$ cat src/rtl/acc_pkg.sv
// Shared encodings for the multi-channel accumulator (acc_core_mc and acc_alu).
package acc_pkg;

    typedef enum logic [1:0] {
        ST_IDLE  = 2'd0,
        ST_RUN   = 2'd1,
        ST_DRAIN = 2'd2
    } acc_state_t;

    localparam logic ACC_MODE_SUM = 1'b0;
    localparam logic ACC_MODE_MAX = 1'b1;

endpackage

$ cat src/rtl/acc_alu.sv
// Combinational accumulate step: running sum with carry-out, or running max.
// ACC_SAT_EN: a sum carry clamps the result to all-ones instead of wrapping.
module acc_alu
    import acc_pkg::*;
#(
    parameter int IN_DATA_WIDTH = 8,
    parameter int DWIDTH        = IN_DATA_WIDTH * 4
) (
    input  logic [DWIDTH-1:0]        acc,
    input  logic [IN_DATA_WIDTH-1:0] number,
    input  logic                     mode,
    output logic [DWIDTH-1:0]        nxt,
    output logic                     ovf
);

    logic [DWIDTH-1:0] num_ext;
    logic [DWIDTH:0]   sum_w;

    assign num_ext = DWIDTH'(number);
    assign sum_w   = {1'b0, acc} + {1'b0, num_ext};

    always_comb begin
        nxt = acc;
        ovf = 1'b0;
        if (mode == ACC_MODE_MAX) begin
            nxt = (num_ext > acc) ? num_ext : acc;
        end else begin
            ovf = sum_w[DWIDTH];
`ifdef ACC_SAT_EN
            nxt = sum_w[DWIDTH] ? '1 : sum_w[DWIDTH-1:0];
`else
            nxt = sum_w[DWIDTH-1:0];
`endif
        end
    end

endmodule

$ cat src/rtl/acc_core_mc.sv
// Multi-channel accumulator: per-channel sum/max, per-sample echo, ordered drain on run_i fall.
// ACC_SAT_EN (applied inside acc_alu) selects saturating instead of wrapping sums.
//
// state    | meaning
// ST_IDLE  | waiting for run_i; accumulators hold the previous session's values
// ST_RUN   | accepting samples and echoing each updated channel value
// ST_DRAIN | one gap cycle, then one final beat per channel in index order
module acc_core_mc
    import acc_pkg::*;
#(
    parameter int IN_DATA_WIDTH = 8,
    parameter int DWIDTH        = IN_DATA_WIDTH * 4,
    parameter int NUM_CH        = 4,
    parameter int CH_WIDTH      = $clog2(NUM_CH)
) (
    input  logic                     clk,
    input  logic                     reset_n,
    input  logic                     run_i,
    input  logic                     mode_i,
    input  logic                     valid_i,
    input  logic [CH_WIDTH-1:0]      ch_i,
    input  logic [IN_DATA_WIDTH-1:0] number_i,
    output logic                     valid_o,
    output logic [CH_WIDTH-1:0]      ch_o,
    output logic [DWIDTH-1:0]        result_o,
    output logic                     final_o,
    output logic                     last_o,
    output logic                     ovf_o,
    output logic                     busy_o
);

    acc_state_t          state;
    logic [DWIDTH-1:0]   acc_q [NUM_CH];
    logic [NUM_CH-1:0]   ovf_q;
    logic                mode_q;
    logic                drn_wait;
    logic [CH_WIDTH-1:0] drn_k;

    logic              idle;
    logic              accept;
    logic [DWIDTH-1:0] acc_cur;
    logic [DWIDTH-1:0] alu_nxt;
    logic              ovf_cur;
    logic              op_mode;
    logic              alu_ovf;

    // A sample arriving with the session start sees a cleared channel and the incoming mode.
    assign idle    = (state == ST_IDLE);
    assign accept  = valid_i && run_i && (state != ST_DRAIN);
    assign acc_cur = idle ? '0 : acc_q[ch_i];
    assign ovf_cur = idle ? 1'b0 : ovf_q[ch_i];
    assign op_mode = idle ? mode_i : mode_q;

    acc_alu #(
        .IN_DATA_WIDTH (IN_DATA_WIDTH),
        .DWIDTH        (DWIDTH)
    ) u_alu (
        .acc    (acc_cur),
        .number (number_i),
        .mode   (op_mode),
        .nxt    (alu_nxt),
        .ovf    (alu_ovf)
    );

    always_ff @(posedge clk or negedge reset_n) begin
        if (!reset_n) begin
            state    <= ST_IDLE;
            mode_q   <= ACC_MODE_SUM;
            drn_wait <= 1'b0;
            drn_k    <= '0;
            for (int i = 0; i < NUM_CH; i++) acc_q[i] <= '0;
            ovf_q    <= '0;
            valid_o  <= 1'b0;
            ch_o     <= '0;
            result_o <= '0;
            final_o  <= 1'b0;
            last_o   <= 1'b0;
            ovf_o    <= 1'b0;
            busy_o   <= 1'b0;
        end else begin
            valid_o <= 1'b0;
            final_o <= 1'b0;
            last_o  <= 1'b0;
            case (state)
                ST_IDLE: begin
                    if (run_i) begin
                        for (int i = 0; i < NUM_CH; i++) acc_q[i] <= '0;
                        ovf_q  <= '0;
                        mode_q <= mode_i;
                        state  <= ST_RUN;
                        busy_o <= 1'b1;
                    end
                end
                ST_RUN: begin
                    if (!run_i) begin
                        state    <= ST_DRAIN;
                        drn_wait <= 1'b1;
                        drn_k    <= '0;
                    end
                end
                ST_DRAIN: begin
                    // The gap cycle keeps the last echo and the first drain beat apart.
                    if (drn_wait) begin
                        drn_wait <= 1'b0;
                    end else begin
                        valid_o  <= 1'b1;
                        final_o  <= 1'b1;
                        ch_o     <= drn_k;
                        result_o <= acc_q[drn_k];
                        ovf_o    <= ovf_q[drn_k];
                        drn_k    <= drn_k + 1'b1;
                        if (drn_k == CH_WIDTH'(NUM_CH - 1)) begin
                            last_o <= 1'b1;
                            state  <= ST_IDLE;
                            busy_o <= 1'b0;
                        end
                    end
                end
                default: begin
                    state  <= ST_IDLE;
                    busy_o <= 1'b0;
                end
            endcase
            if (accept) begin
                acc_q[ch_i] <= alu_nxt;
                ovf_q[ch_i] <= ovf_cur | alu_ovf;
                valid_o     <= 1'b1;
                ch_o        <= ch_i;
                result_o    <= alu_nxt;
                ovf_o       <= ovf_cur | alu_ovf;
            end
        end
    end

endmodule

$ cat config.mk
export PLATFORM = asap7
export DESIGN_NAME = acc_core_mc
export DESIGN_NICKNAME = d
export VERILOG_FILES = /design/src/rtl/acc_pkg.sv /design/src/rtl/acc_alu.sv /design/src/rtl/acc_core_mc.sv
export SDC_FILE = /design/constraint.sdc
export NUM_CORES = 1
export LEC_CHECK = 0
export ABC_AREA = 1
export BUFFER_PORTS_ARGS = -buffer_cell BUFx4_ASAP7_75t_R
export CORE_AREA = 2 2 21.3 21.5
export CORNER = TC
export DETAILED_ROUTE_END_ITERATION = 8
export DIE_AREA = 0 0 23.3 23.5
export HOLD_SLACK_MARGIN = 15.0
export PLACE_DENSITY = 0.77
export RECOVER_POWER = 100
export SLEW_MARGIN = 20
export SYNTH_ARGS = -nofsm -noshare
export SYNTH_HDL_FRONTEND = slang
export SYNTH_SLANG_ARGS = --single-unit
$ cat constraint.sdc
# times in ps, capacitances in fF
create_clock -name clk -period 740 [get_ports clk]
set_clock_uncertainty 5 [all_clocks]
set_input_delay 111 -clock clk [delete_from_list [all_inputs] [get_ports clk]]
set_output_delay 111 -clock clk [all_outputs]
set_load 5 [all_outputs]
Word level (Yosys, flattened, before mapping):

Index checks and enable logic that the tools add are counted.

* bits of input ports: 15
* register bits: 177

* equality and inequality tests: 9
* add/sub/neg operators: 2
* bitwise logic cells: 4
* muxes and demuxes: 57
* reduce and logical (&&, ||, !) cells: 13
* $lt $le $gt $ge: 7

Operators by type and width (count)
* $mux 128: 3
* $mux 32: 11
* $bmux 32 s2: 2
* $bwmux 128: 1
* $demux 32 s2: 1
* $add 32x8->33: 1
* $gt 8x32->1: 1
* $mux 1: 19
* $mux 2: 9
* $mux 4: 3
* $ne 2x2->1 const B: 5
* $reduce_and 4->1: 2
* $ge 3x3->1 const B: 2
* $lt 2x3->1 const B: 2
* $not 2->3: 2
* $pmux 2 s3: 1
* $reduce_and 2->1: 3
* $bmux 1 s2: 2
* $bwmux 4: 1
* $eq 2x2->1 const B: 2
* $logic_and 1x1->1: 4
* $pmux 2 s2: 1
* $reduce_bool 2->1: 2
* $lt 3x1->1 const B: 1
* other kinds (11): 11

Logic depth before layout (Yosys ltp):

Gate-level depths: netlist of the first run.

* word-level depth: 10
* gate-level depth with buffers: 18
* depth with buffers taken out: 15

Cells and area by module:

A second synthesis of the first run with hierarchy kept.

* cells, all modules: 1499
* area total of the unflattened synthesis: 189.613 µm²

Modules (own cells, without submodules)
* acc_core_mc: times used 1, cells an instance 1224, sequential area each 67.097 µm², area an instance 162.071 µm²
* acc_alu: times used 1, cells an instance 275, sequential area each 0.000 µm², area an instance 27.542 µm²

Worst setup path before layout of the first run:

Ideal clock, no wire load.

* kind: input -> register
* from: input port ch_i[0]
* to: register acc_q[16] (netlist name)
* data required time: 708.2 ps
* setup slack: 224.4 ps
* setup time: 26.8 ps
* arrival: 483.9 ps
* cell stages on the path: 16
* cell sequence: BUFx12f -> BUFx3 -> BUFx4f -> NAND2x1 -> AOI21x1 -> OAI21x1 -> NOR2x1 -> FAx1 -> INVx1 -> NAND2x1 -> OAI21x1 -> AOI21x1 -> NOR3x1 -> XOR2x2 -> INVx1 -> OAI22x1

* longest elaborated chain between the ends: 10

Ends and longest elaborated chain
* start, declared: RTL line acc_core_mc.sv:21 `input logic [CH_WIDTH-1:0] ch_i,`
* $not 2->3 (not written as such) (*): RTL line acc_core_mc.sv:50, acc_core_mc.sv:125
* $bmux 32 s2: RTL line acc_core_mc.sv:50 `assign acc_cur = idle ? '0 : acc_q[ch_i];`
* $mux 32 (not written as such) (2 in a row): RTL line acc_core_mc.sv:50
* $mux 32: RTL line acc_core_mc.sv:50
* $gt 8x32->1: RTL line acc_alu.sv:26 `nxt = (num_ext > acc) ? num_ext : acc;`
* $mux 32: RTL line acc_alu.sv:26
* $mux 32: RTL line acc_alu.sv:25 `if (mode == ACC_MODE_MAX) begin`
* $bwmux 128 (*): RTL line acc_core_mc.sv:125 `acc_q[ch_i] <= alu_nxt;`
* $mux 128 (*): RTL line acc_core_mc.sv:124 `if (accept) begin`
* end signal, assigned by index: RTL line acc_core_mc.sv:125
* end, declared: RTL line acc_core_mc.sv:33 `logic [DWIDTH-1:0] acc_q [NUM_CH];`

Every way passes the cells marked *; elsewhere a longest branch is shown, timed or not. The select of a mux whose other input is x is not followed.
A chain may end at the register's enable or synchronous reset.

Worst setup path after layout of the first run:

* from: register state[1]
* to: register acc_q[62] (netlist name)

* longest elaborated chain between the ends: 7

Ends and longest elaborated chain
* start, declared: RTL line acc_core_mc.sv:32 `acc_state_t state;`
* start signal, assigned: RTL line acc_core_mc.sv:67 `state <= ST_IDLE;`
* start signal, assigned: RTL line acc_core_mc.sv:90 `state <= ST_RUN;`
* start signal, assigned: RTL line acc_core_mc.sv:96 `state <= ST_DRAIN;`
* $logic_not 2->1: RTL line acc_core_mc.sv:48, acc_core_mc.sv:84
* $mux 32: RTL line acc_core_mc.sv:50
* $gt 8x32->1: RTL line acc_alu.sv:26
* $mux 32: RTL line acc_alu.sv:26
* $mux 32: RTL line acc_alu.sv:25
* $bwmux 128: RTL line acc_core_mc.sv:125
* $mux 128 (*): RTL line acc_core_mc.sv:124

Every way passes the cells marked *; elsewhere a longest branch is shown, timed or not.

==> results of run 1 <==
==> Yosys cell counts, types with 10 or more instances <==
| cell type | n | area (um2) |
|---|---|---|
| BUFx2 | 68 | 4.96 |
| OAI22x1 | 67 | 9.77 |
| NOR2x1 | 139 | 12.2 |
| OR3x1 | 64 | 5.60 |
| AO21x1 | 185 | 16.2 |
| OR2x2 | 11 | 0.962 |
| AOI22x1 | 26 | 3.79 |
| NAND3x1 | 21 | 3.37 |
| AND2x2 | 68 | 5.95 |
| OAI21x1 | 194 | 22.6 |
| NAND2x2 | 10 | 1.46 |
| OA21x2 | 12 | 1.22 |
| AOI21x1 | 93 | 10.8 |
| INVx1 | 207 | 9.05 |
| XOR2x2 | 17 | 2.73 |
| DFFASRHQNx1 | 177 | 67.1 |
| AND3x1 | 23 | 2.01 |
| NAND2x1 | 136 | 11.9 |
==> worst max-delay path, delay by kind of cell, from the launching register on <==
family	cells	cell delay, ps
AND/OR/NAND/NOR	6	211
buffers and inverters	2	143
AO/OA/AOI/OAI	4	110
flip-flops	1	82
adder cells (fa/ha/maj)	1	31
==> sequential cells by signal, summed over array words and instances, names as in the netlist <==
register  count
acc_q       128
busy_o        1
ch_o          2
drn_k         2
drn_wait      1
final_o       1
last_o        1
mode_q        1
ovf_o         1
ovf_q         4
result_o     32
state         2
valid_o       1
==> routing by layer <==
metal / up-vias / routed length (um)
M7: - / 0
M6: 0 / 1
M5: 2 / 107
M4: 103 / 904
M3: 1513 / 2720
M2: 8765 / 1720
M1: 5500 / -
==> logic make-up after synthesis <==
kind of cell | count (synthesis)
other | 1
XOR/XNOR | 19
flip-flops | 177
buffers and inverters | 307
adder cells (fa/ha/maj) | 3
AO/OA/AOI/OAI | 590
AND/OR/NAND/NOR | 494
==> area by class of cell <==
class / count / area (um2) / share of cell area (%)
timing repair buffer: 87 / 8.30 / 3.81
tie: 177 / 7.74 / 3.56
inverter: 212 / 9.54 / 4.38
clock inverter: 12 / 1.21 / 0.556
sequential: 177 / 67.1 / 30.8
multi-input combinational: 1106 / 116 / 53.1
clock buffer: 20 / 3.95 / 1.82
tap: 142 / 4.14 / 1.90
==> path summary, 6_finish.rpt <==
check | start | to
setup / recovery | state[1] | acc_q[62]
hold / removal | run_i | state[0]
setup reg to reg | state[1] | acc_q[62]
hold reg to reg | acc_q[90] | acc_q[90]
max in group asynchronous | reset_n | busy_o
min in group asynchronous | reset_n | acc_q[66]
==> stage by stage <==
step	hold WS (ps)	utilization [%]	total power, mW
floorplan	51.2	-	0.835
global placement	53.5	57.8	0.963
detailed placement	53.5	57.8	0.968
CTS	17.8	59.2	1.20
global route	39.4	59.0	1.24
finish	45.3	59.0	1.21
==> power by group through the flow <==
stage	Combinational (mW)	Sequential [mW]	Clock, mW
after detailed placement	0.660	0.308	0
after global routing	0.689	0.306	0.248
after global placement	0.656	0.307	0
after CTS	0.661	0.303	0.239
after floorplan	0.539	0.296	0
final	0.664	0.303	0.239
==> results.yml, run 1 <==
worst_setup_path:
  timing.critical_path.slowest_cell_delay_ps: 115
  critical_path_data_arrival_time_ps: 686
  r2r_cells: 13
  endpoint_kind: "flip-flop"
  crit_start_category: "flip-flop"
  worstPathCellList: "AND2x2 -> INVx1 -> OAI21x1 -> NOR2x1 -> FAx1 -> INVx1 -> NAND2x1 -> OAI21x1 -> AOI21x1 -> NOR2x2 -> AND3x1 -> NOR2x1 -> OAI22x1"
  crit_slowest_cell: "INVx1"
  worstPathRequired_ps: 799
  critical_path_peak_fanout: 16
  crit_type: "reg -> reg"
  setup.reg_to_reg.worst_slack_ps: 112
layout:
  antenna-diode-count: 0
  layout_common_cells: "INVx1 (204), OAI21x1 (194), AO21x1 (185)"
  finalNetCount: 1794
  mostFrequentLayoutCell: "INVx1"
  flow.area_growth_from_synthesis_pct: 8.01
  drive_above_1_share_pct: 14.2
  n_fill_cell: 1949
  postLayoutCellArea_um2: 218
  fin_cells: 1933
yosys:
  synth.lib_cells_used.distinct: 41
  post_synth_and_or_nand_nor_area_fraction_pct: 23.1
  synthesized_area_fraction_occupied_by_ao_oa_aoi_and_oai_cells_pct: 32.8
  largest_family_of_logic_cells_by_synthesized_area: "compound AO/OA/AOI/OAI gates"
  synth_async_sr_flop_share_pct: 100
  ff_latch_count_synth: 177
  yosysSeqAreaShare_pct: 33.3
  synth_flop_cell: "DFFASRHQNx1"
  ys_warn_count: 1
  arithmetic_cell_share_of_the_synthesized_area_counting_full_adders_half_adders_and_majority_gates_pct: 0.232
  post_synth_instance_area_um2: 201
  synth_xor_area_share_pct: 1.51
  netlist_instances: 1591
  avgSynthCellArea_um2: 0.127
sta:
  fmax_mhz: 1590
  slew-limit-headroom_pct: -18.9
  post-route-period-util_pct: 84.9
  final-hold-violation-count: 0
  final_critical_path_setup_slack_ps: 112
  tightest_slew_ps: 381
  rsz0062_at_grt: "no"
  finalCriticalPeriod_ps: 628
  fin_tns_setup_ps: 0
  report.final.slew_viol_count: 142
  setup_viol: 0
drt:
  drt_pass1_iterations: 4
  vias: 15883
  ant_nets: 0
  wl_per_cell_um: 2.82
  dr.first_iter.drc_count: 389
  finalWirelength_mm: 5.45
  post_drt_via_cell_ratio: 8.22
  drc_errors: 0
outcome:
  violations: "max-slew violations"
  status: "finished with violations"
place:
  detailedPlace.worstSlack_ps: 107
  place.detailed.hpwl_mm: 3.76
  place.port_buffers: 53
  dp.cells: 1899
  gpl.final_weighted_congestion: 0.638
  placed_cell_area_um2: 213
hold_path:
  min_delay_path_depth: 2
  min-delay-path-class: "in -> reg"
clock_network:
  path_clk_slew_ps: 18
  clock-root-buffer: "BUFx4"
  tritoncts.num_buffers: 17
  cts-htree-levels: 4
  insertion_delay_ps: 91
  post_cts_resized: 0
  tritoncts_num_sinks: 177
  post-cts-setup-buffer-count: 0
  cts-root-to-sink-buffers: 2
  cts.hold.buffers_added: 0
  tritoncts: "built"
floorplan:
  dieArea_um2: 548
  fp.dieH_um: 23.5
  floorplan.io_pins: 54
  placeable_core_region_um2: 369
  std_cell_rows: 71
  initial_utilization_pct: 54.7
  die-width_um: 23.3
grt:
  m2_usage_pct: 27.2
  grt_first_pass_wirelength_mm: 8.11
  global_route.usage.m4_pct: 4.13
  global_route.usage.m3_pct: 24.3
  grt_usage_pct: 11.9
  grt_busiest_layer: "M2"
  grt_max_degree: 147
  first_global_vias: 13727
  grt_remaining_overflow: 0
pwr:
  peakVddDrop_uv: 2260
  combPwrFrac_pct: 55.1
  switchingPower_mw: 0.570
  cellInternalPower_mw: 0.636
  p_clk_share_pct: 19.8
  power.leakage_nw: 159
  power_per_unit_of_standard_cell_area_nw_per_um2: 5540
  power.sequential.fraction_pct: 25.1
  power.switching_fraction_pct: 47.3
run:
  timing.max_cap.violations: 0
(Power assumes the default switching activity.)
==> inputs of run 2 (changes only) <==
Clock period 740 ps to 660 ps, I/O delays scaled along.
==> run 2 against run 1 <==
Against the previous run: the run ends with max-capacitance violations, max-slew violations unresolved; critical endpoint is now acc_q[76]; utilization fell by 0.19 points; largest cell class unchanged; routed wire length down 1.5%; non-clock buffer count shrank 7; count of clock-buffer cells in the layout increased by 6; register-to-register slack lost 53 ps; fmax is 4.5% higher; power increased by 12%.
==> results.yml, run 2 (synthesis gave the netlist of run 1 again) <==
grt:
  grt_usage_pct: 11.8
  grt_max_degree: 121
  grt_first_pass_wirelength_mm: 8.08
  grt_remaining_overflow: 0
  first_global_vias: 13894
worst_setup_path:
  critical_path_data_arrival_time_ps: 658
  r2r_cells: 13
  critical_path_peak_fanout: 16
  first_element_of_the_critical_path: "state[1]"
  crit_end: "acc_q[76]"
  rr_startpoint: "state[1]"
  setup.reg_to_reg.worst_slack_ps: 59
  endpoint_kind: "flip-flop"
  worstPathRequired_ps: 718
  crit_type: "reg -> reg"
  crit_start_category: "flip-flop"
  worstReg2RegEnd: "acc_q[76]"
clock_network:
  post-cts-setup-buffer-count: 0
  path_clk_slew_ps: 17
  post_cts_resized: 0
  cts-htree-levels: 4
  tritoncts: "built"
  cts-root-to-sink-buffers: 2
  tritoncts.num_buffers: 17
  tritoncts_num_sinks: 177
  insertion_delay_ps: 91
  clock-root-buffer: "BUFx4"
layout:
  layout.area.seq_um2: 67.1
  flow.area_growth_from_synthesis_pct: 7.66
  antenna-diode-count: 0
  layout_top_registers: "acc_q: 128 flops, result_o: 32 flops, ovf_q: 4 flops"
  register_with_the_most_flip_flops: "acc_q"
  finalNetCount: 1787
  multi_input_comb_area_um2: 116
  largest_register_ffs: 128
  postLayoutCellArea_um2: 217
  n_fill_cell: 1940
  layout_common_cells: "INVx1 (203), OAI21x1 (194), AO21x1 (185)"
  mostFrequentLayoutCell: "INVx1"
  drive_above_1_share_pct: 13.8
drt:
  ant_nets: 0
  wl_per_cell_um: 2.79
  vias: 15865
  drc_errors: 0
  dr.first_iter.drc_count: 378
  finalWirelength_mm: 5.37
  drt_pass1_iterations: 5
  post_drt_via_cell_ratio: 8.24
sta:
  report.final.slew_viol_count: 121
  finalCriticalPeriod_ps: 601
  slew-limit-headroom_pct: -144
  tightest_slew_ps: 782
  final_critical_path_setup_slack_ps: 59.3
  rsz0062_at_grt: "no"
  hold_ws_ps: 33.4
  final-hold-violation-count: 0
  post-route-period-util_pct: 91.0
  setup_viol: 0
  fin_tns_setup_ps: 0
  fmax_mhz: 1660
pwr:
  switchingPower_mw: 0.632
  totalPowerFinal_mw: 1.35
  combPwrFrac_pct: 55.6
  power.switching_fraction_pct: 46.8
  power.sequential.fraction_pct: 24.9
  power_per_unit_of_standard_cell_area_nw_per_um2: 6230
  power.leakage_nw: 157
  p_clk_share_pct: 19.5
  cellInternalPower_mw: 0.718
  peakVddDrop_uv: 2740
hold_path:
  min-delay-path-class: "in -> reg"
  min_delay_path_depth: 2
floorplan:
  dieArea_um2: 548
  std_cell_rows: 71
  placeable_core_region_um2: 369
  initial_utilization_pct: 54.7
  floorplan.io_pins: 54
  fp.dieH_um: 23.5
  die-width_um: 23.3
place:
  detailedPlace.worstSlack_ps: 70.2
  placed_cell_area_um2: 213
  gpl.final_weighted_congestion: 0.602
  place.detailed.hpwl_mm: 3.71
  place.port_buffers: 53
outcome:
  violations: "max-capacitance violations, max-slew violations"
  status: "finished with violations"
run:
  timing.max_cap.violations: 1
[run 2: cell types whose count changed in the layout (fill, tap and decap cells not counted), sizes merged]
cell  before  now
INV      224  218
BUF      107  106
[run 2: worst max-delay path: stages (launching register included)]
cell	delay (ps)
DFFASRHQNx1	81
AND2x2	64
INVx2	73
OAI21x1	31
NOR2x1	27
FAx1	32
INVx1	28
NAND2x1	17
OAI21x1	26
AOI21x1	35
NOR2x1	42
AND3x1	43
NOR2x1	31
OAI22x1	19
[run 2: layout make-up]
type / instances / share of cell area, %
Clock buffer: 26 / 2.07
Clock inverter: 6 / 0.255
Inverter: 212 / 4.40
Multi-Input combinational cell: 1106 / 53.3
Sequential cell: 177 / 30.9
Tap cell: 142 / 1.91
Tie cell: 177 / 3.57
Timing Repair Buffer: 80 / 3.58
[run 2: power groups by stage]
stage	logic [mW]	registers (mW)	clock network [mW]
final	0.751	0.337	0.263
after global routing	0.777	0.340	0.274
after CTS	0.745	0.336	0.264
after detailed placement	0.744	0.341	0
after global placement	0.739	0.341	0
after floorplan	0.604	0.332	0
[run 2: stage by stage]
stage / util (%) / cells
after global routing: 58.8 / 1926
after floorplan: - / 1767
after CTS: 59.1 / 1926
final: 58.8 / 1926
after detailed placement: 57.7 / 1893
after global placement: 57.7 / 1893
[run 2: routing by layer]
metal	wire length, um	GRT usage, %	share of wire, %	vias up
M3	2580	23.2	48	1634
M6	1	0	0.019	0
M4	984	4.16	18	98
M2	1720	28.3	32	8641
M1	-	-	-	5486
M7	0	0	0	-
M5	81	1.83	1.5	6
[run 2: how the worst min path moves through the flow]
stage	slack, ps	endpoint	start
5_1_grt	29	state[0]	run_i
2_1_floorplan	51	acc_q[90]	acc_q[90]
3_5_place_dp	54	acc_q[90]	acc_q[90]
4_1_cts	28	acc_q[99]	reset_n
3_3_place_gp	53	result_o[8]	result_o[8]
6_report	33	state[0]	run_i
[run 2: repair_timing]
action                     4_1_cts  5_1_grt
hold endpoints to repair         3        0
setup endpoints to repair        0        0
hold buffers                     1        0
